--- config.mk ---
export PLATFORM = ihp-sg13g2
export DESIGN_NAME = escape_rgb_mapper
export DESIGN_NICKNAME = d
export VERILOG_FILES = /design/src/rtl/escape_rgb_mapper.sv
export SDC_FILE = /design/constraint.sdc
export NUM_CORES = 1
export LEC_CHECK = 0
export BUFFER_PORTS_ARGS = -buffer_cell sg13g2_buf_2
export CORE_MARGIN = 20
export CORE_UTILIZATION = 55
export CTS_CLUSTER_DIAMETER = 80
export DETAILED_ROUTE_END_ITERATION = 10
export GPL_ROUTABILITY_DRIVEN = 0
export PLACE_DENSITY = 0.74
export SYNTH_ARGS = -nofsm -noshare
export SYNTH_HDL_FRONTEND = slang
export SYNTH_SLANG_ARGS = --single-unit
export TNS_END_PERCENT = 50
--- constraint.sdc ---
create_clock -name clk -period 2.15 [get_ports clk]
set_input_delay 0.43 -clock clk [delete_from_list [all_inputs] [get_ports clk]]
set_output_delay 0.43 -clock clk [all_outputs]
set_load 0.1 [all_outputs]
--- src/rtl/escape_rgb_mapper.sv ---
// Maps a Mandelbrot escape count to an R/G/B triple using three
// serial shift-add multipliers and a start/done/ack handshake.
module escape_rgb_mapper #(
    parameter int ESC_W     = 10,
    parameter int COEFF_W   = 8,
    parameter int FRAC_BITS = 4,
    parameter int COLOR_W   = 8
) (
    input  logic               clk,
    input  logic               reset,
    input  logic               start,
    input  logic [ESC_W-1:0]   escape,
    input  logic [ESC_W-1:0]   max_iter,
    input  logic [1:0]         mode,
    input  logic [COEFF_W-1:0] coeff_r,
    input  logic [COEFF_W-1:0] coeff_g,
    input  logic [COEFF_W-1:0] coeff_b,
    output logic [COLOR_W-1:0] red,
    output logic [COLOR_W-1:0] green,
    output logic [COLOR_W-1:0] blue,
    output logic               busy,
    output logic               done,
    input  logic               ack
);

    localparam int ACC_W = ESC_W + COEFF_W;
    localparam int CNT_W = $clog2(ESC_W + 1);
    localparam logic [ACC_W-1:0] CMAX = ACC_W'((1 << COLOR_W) - 1);
    localparam logic [CNT_W-1:0] LAST = CNT_W'(ESC_W - 1);

    typedef enum logic [1:0] {IDLE, MUL, RESULT, DONE} state_t;

    state_t             state_q, state_d;
    logic [ESC_W-1:0]   mplier_q, mplier_d;
    logic [ACC_W-1:0]   mcand_q [3];
    logic [ACC_W-1:0]   mcand_d [3];
    logic [ACC_W-1:0]   acc_q [3];
    logic [ACC_W-1:0]   acc_d [3];
    logic [COLOR_W-1:0] rgb_q [3];
    logic [COLOR_W-1:0] rgb_d [3];
    logic [CNT_W-1:0]   step_q, step_d;
    logic               inset_q, inset_d;
    logic               band_q, band_d;
    logic               done_q, done_d;
    logic               perch;

    // Band mode wraps; every other mode clamps to full intensity.
    function automatic logic [COLOR_W-1:0] map_chan(
        input logic [ACC_W-1:0] acc,
        input logic             band
    );
        logic [ACC_W-1:0] s;
        s = acc >> FRAC_BITS;
        if (!band && s > CMAX) map_chan = '1;
        else                   map_chan = s[COLOR_W-1:0];
    endfunction

    assign perch = mode[0] ^ mode[1];

    always_comb begin
        state_d  = state_q;
        mplier_d = mplier_q;
        step_d   = step_q;
        inset_d  = inset_q;
        band_d   = band_q;
        done_d   = done_q;
        for (int i = 0; i < 3; i++) begin
            mcand_d[i] = mcand_q[i];
            acc_d[i]   = acc_q[i];
            rgb_d[i]   = rgb_q[i];
        end
        unique case (state_q)
            IDLE: begin
                if (start) begin
                    mplier_d   = escape;
                    mcand_d[0] = ACC_W'(coeff_r);
                    mcand_d[1] = ACC_W'(perch ? coeff_g : coeff_r);
                    mcand_d[2] = ACC_W'(perch ? coeff_b : coeff_r);
                    for (int i = 0; i < 3; i++) acc_d[i] = '0;
                    step_d  = '0;
                    band_d  = (mode == 2'b10);
                    inset_d = (escape >= max_iter);
                    state_d = (escape >= max_iter) ? RESULT : MUL;
                end
            end
            MUL: begin
                for (int i = 0; i < 3; i++) begin
                    if (mplier_q[0]) acc_d[i] = acc_q[i] + mcand_q[i];
                    mcand_d[i] = mcand_q[i] << 1;
                end
                mplier_d = mplier_q >> 1;
                step_d   = step_q + 1'b1;
                if (step_q == LAST) state_d = RESULT;
            end
            RESULT: begin
                for (int i = 0; i < 3; i++)
                    rgb_d[i] = inset_q ? '0 : map_chan(acc_q[i], band_q);
                done_d  = 1'b1;
                state_d = DONE;
            end
            DONE: begin
                if (ack) begin
                    done_d  = 1'b0;
                    state_d = IDLE;
                end
            end
        endcase
    end

    always_ff @(posedge clk) begin
        if (reset) begin
            state_q  <= IDLE;
            mplier_q <= '0;
            step_q   <= '0;
            inset_q  <= 1'b0;
            band_q   <= 1'b0;
            done_q   <= 1'b0;
            for (int i = 0; i < 3; i++) begin
                mcand_q[i] <= '0;
                acc_q[i]   <= '0;
                rgb_q[i]   <= '0;
            end
        end else begin
            state_q  <= state_d;
            mplier_q <= mplier_d;
            step_q   <= step_d;
            inset_q  <= inset_d;
            band_q   <= band_d;
            done_q   <= done_d;
            for (int i = 0; i < 3; i++) begin
                mcand_q[i] <= mcand_d[i];
                acc_q[i]   <= acc_d[i];
                rgb_q[i]   <= rgb_d[i];
            end
        end
    end

    assign red   = rgb_q[0];
    assign green = rgb_q[1];
    assign blue  = rgb_q[2];
    assign done  = done_q;
    assign busy  = (state_q != IDLE);

endmodule

==> impl_metrics.env <==
export IMPL_power_density_nw_per_um2=368
export IMPL_finalSetupViolCount=0
export IMPL_max_stage_delay_ns=0.23
export IMPL_drv_slew=0
export IMPL_clock_fmax_mhz=477
export IMPL_maxSlewHeadroom=0.832
export IMPL_grt_pass1_vias=9116
export IMPL_io_pin_count=76
export IMPL_fin_setup_tns_ns=0
export IMPL_synthCells=1328
export IMPL_drt_total_wl_um=35100
export IMPL_cts_tree="built"
export IMPL_grt_max_degree=17
export IMPL_antenna_found_initial=0
export IMPL_worstMarginPinSlew_ns=0.422
export IMPL_path_buf_inv=1
export IMPL_intPower_mw=6.30
export IMPL_critPathTopFamily="compound AO/OA/AOI/OAI gates"
export IMPL_num_vias=9563
export IMPL_crit_type="flop to flop"
export IMPL_clock_sinks=151
export IMPL_timing_final_ws_setup_ns=0.0521
export IMPL_htree_levels=5
export IMPL_hold_depth=3
export IMPL_grt_overflow_total=0
export IMPL_arrival_ns=2.34
export IMPL_drc_errors=0
export IMPL_r2r_start="mcand_q[0][36]"
export IMPL_syn_area_um2=18100
export IMPL_dp_slack_ns=0.0265
export IMPL_yosysWarnings=4
export IMPL_cp_required_ns=2.40
export IMPL_insertion_delay_ns=0.37
export IMPL_fin_crit_sh=0.976
export IMPL_p_sw_mw=1.46
export IMPL_ys_seq_area_frac=0.409
export IMPL_clk_pin_slew_ns=0.03
export IMPL_drt_pass1_iter_count=4
export IMPL_reg2reg_depth=13
export IMPL_final_hold_viol_count=0
export IMPL_drv_fanout=1
export IMPL_start_util=0.562
export IMPL_p_seq_frac=0.511
export IMPL_synth_cell_types=34
export IMPL_path_cells="a22oi_1 -> or2_1 -> a221oi_1 -> nand3b_1 -> nand3_1 -> a21o_1 -> a21oi_1 -> a22oi_1 -> buf_1 -> a21oi_1 -> or3_1 -> nand4_1 -> nand3b_1"
export IMPL_area_delta_synth_final_pct=16.8
export IMPL_path_max_fanout=6
export IMPL_end_kind="flop"
export IMPL_nWellTaps=0
export IMPL_p_leak_nw=795
export IMPL_worstHoldStart="escape[9]"
export IMPL_fin_crit_ns=2.10
export IMPL_wire_per_inst_um=22.2
export IMPL_diodes=0
export IMPL_die_area_um2=49000
export IMPL_failed_checks="fanout limit"
export IMPL_combPwrFrac=0.075
export IMPL_synth_avg_cell_area_um2=13.6
export IMPL_synth_seq_cells=151
export IMPL_drt_iter0_markers=523
export IMPL_coreArea_um2=32100
export IMPL_hold_ws_ns=0.258
export IMPL_drv_cap=0
export IMPL_cp_num_cells=13
export IMPL_ant_nets=0
export IMPL_vias_per_cell=6.04
export IMPL_grt_total_usage=0.0958
export IMPL_cp_startpoint="mcand_q[0][36]"
export IMPL_cts_buffers=49
export IMPL_cts_root_buf="buf_8"
export IMPL_final_core_util=0.656
export IMPL_hp_class="input pin to flop"
export IMPL_dp_hpwl_um=26500
export IMPL_skew_ns=0.00405
export IMPL_drive_gt1_frac=0.0909
export IMPL_status="finished, violations left"
export IMPL_clkPwrFrac=0.414
export IMPL_nNetsFinal=1627
export IMPL_crit_path_top_delay_cell="dfrbpq_1"
export IMPL_rsz0062_at_grt="yes"
export IMPL_ir_drop_mv=5.06
export IMPL_rows=47
export IMPL_max_clock_path_buffers=3
export IMPL_crit_path_start_kind="flop"
export IMPL_fp_dieH_um=221
export IMPL_swShare=0.188
export IMPL_port_buffers=75
export IMPL_grt_pass1_wl_um=56400
export IMPL_hold_buffers=0
export IMPL_die_w_um=221
## metal layers
layer,vias to the layer above,global-route usage,wire (um)
Metal1,5037,-,-
Metal2,4256,0.249,19000
Metal3,268,0.144,14700
Metal4,2,0.00136,1410
Metal5,-,0,35
## worst paths after layout
kind | endpoint | slack [ns]
min | mplier_q[9] | 0.26
max reg2reg | acc_q[0][51] | 0.05
min reg2reg | rgb_q[0][18] | 0.30
max | acc_q[0][51] | 0.05
## what timing repair did
item | in CTS | in global routing
setup buffers | 0 | 8
endpoints found under the setup margin | 0 | 11
resized for setup | 0 | 13
## cell usage after synthesis
cell	number	area [um^2]
nor3_1	60	544
dlygate4sd2_1	1	14.5
or2_1	18	163
nor2b_1	12	109
nor2_1	237	1720
buf_8	4	94.3
buf_4	12	174
a21o_2	1	14.5
o21ai_1	81	735
buf_1	121	878
a21oi_2	1	14.5
tiehi	1	7.26
inv_1	48	261
nand3b_1	16	203
nor3_2	1	16.3
and3_1	4	50.8
and4_1	6	87.1
a221oi_1	34	494
a21oi_1	141	1280
mux2_1	5	90.7
a22oi_1	74	803
nand3_1	24	218
and2_1	18	163
nand4_1	18	196
nor4_1	18	196
dfrbpq_1	151	7400
buf_2	6	54.4
xnor2_1	24	348
a21o_1	25	318
or4_1	5	72.6
nand2_1	117	849
or3_1	6	76.2
nand2b_1	22	200
xor2_1	16	232
## flip-flops by register name, indices dropped and copies added (netlist names)
register	count
acc_q	54
mcand_q	54
rgb_q	24
mplier_q	10
step_q	4
state_q	2
band_q	1
done	1
inset_q	1
## logic make-up (layout without fill, tap and decap cells)
kind of cell	count (synthesis)	in the layout	share of synthesized area
mux	5	5	0.00502
buf+inv	192	298	0.0817
flops	151	151	0.409
compound gates	357	357	0.202
xor+xnor	40	40	0.0321
other cells	1	151	0.000402
simple gates	582	582	0.269
## power groups by stage
stage	Clock, mW	Sequential [mW]	Combinational (mW)
floorplan	0	3.96	0.429
global placement	0	3.99	0.563
detailed placement	0	3.99	0.572
CTS	3.25	3.96	0.576
global route	3.38	3.97	0.653
finish	3.21	3.97	0.583
## metrics by stage
step | instances | power [mW] | area (um^2)
finish | 1584 | 7.76 | 21100
global placement | 1518 | 4.55 | 19400
detailed placement | 1518 | 4.57 | 19400
CTS | 1576 | 7.78 | 21000
global route | 1584 | 8.01 | 21100
floorplan | 1478 | 4.39 | 19200
## placed cells by master (no fill, tap or decap), drive strengths merged, types with 12 or more instances in the layout
cell type  synthesis  layout
o21ai             81      81
a21oi            142     142
or2               18      18
buf              143     241
nand3b            16      16
xnor2             24      24
nor2             237     237
nand2b            22      22
a22oi             74      74
nor2b             12      12
tiehi              1     151
nand3             24      24
nor4              18      18
inv               48      57
nand4             18      18
dfrbpq           151     151
and2              18      18
nand2            117     117
nor3              61      61
xor2              16      16
a21o              26      26
a221oi            34      34
## tightest hold or removal path: cells and delay by family
family / cells / cell delay [ns]
buffers and inverters: 1 / 0.07
AO/OA/AOI/OAI: 1 / 0.06
AND/OR/NAND/NOR: 1 / 0.04
## cell type report
class,instances,area [um^2]
timing repair buffer,192,1540
sequential,151,7400
fill,1681,11000
tie,151,1100
multi-input combinational,984,9250
clock buffer,49,1500
clock inverter,9,49.0
inverter,48,261
Note: power is estimated with default switching activity, not from simulation.
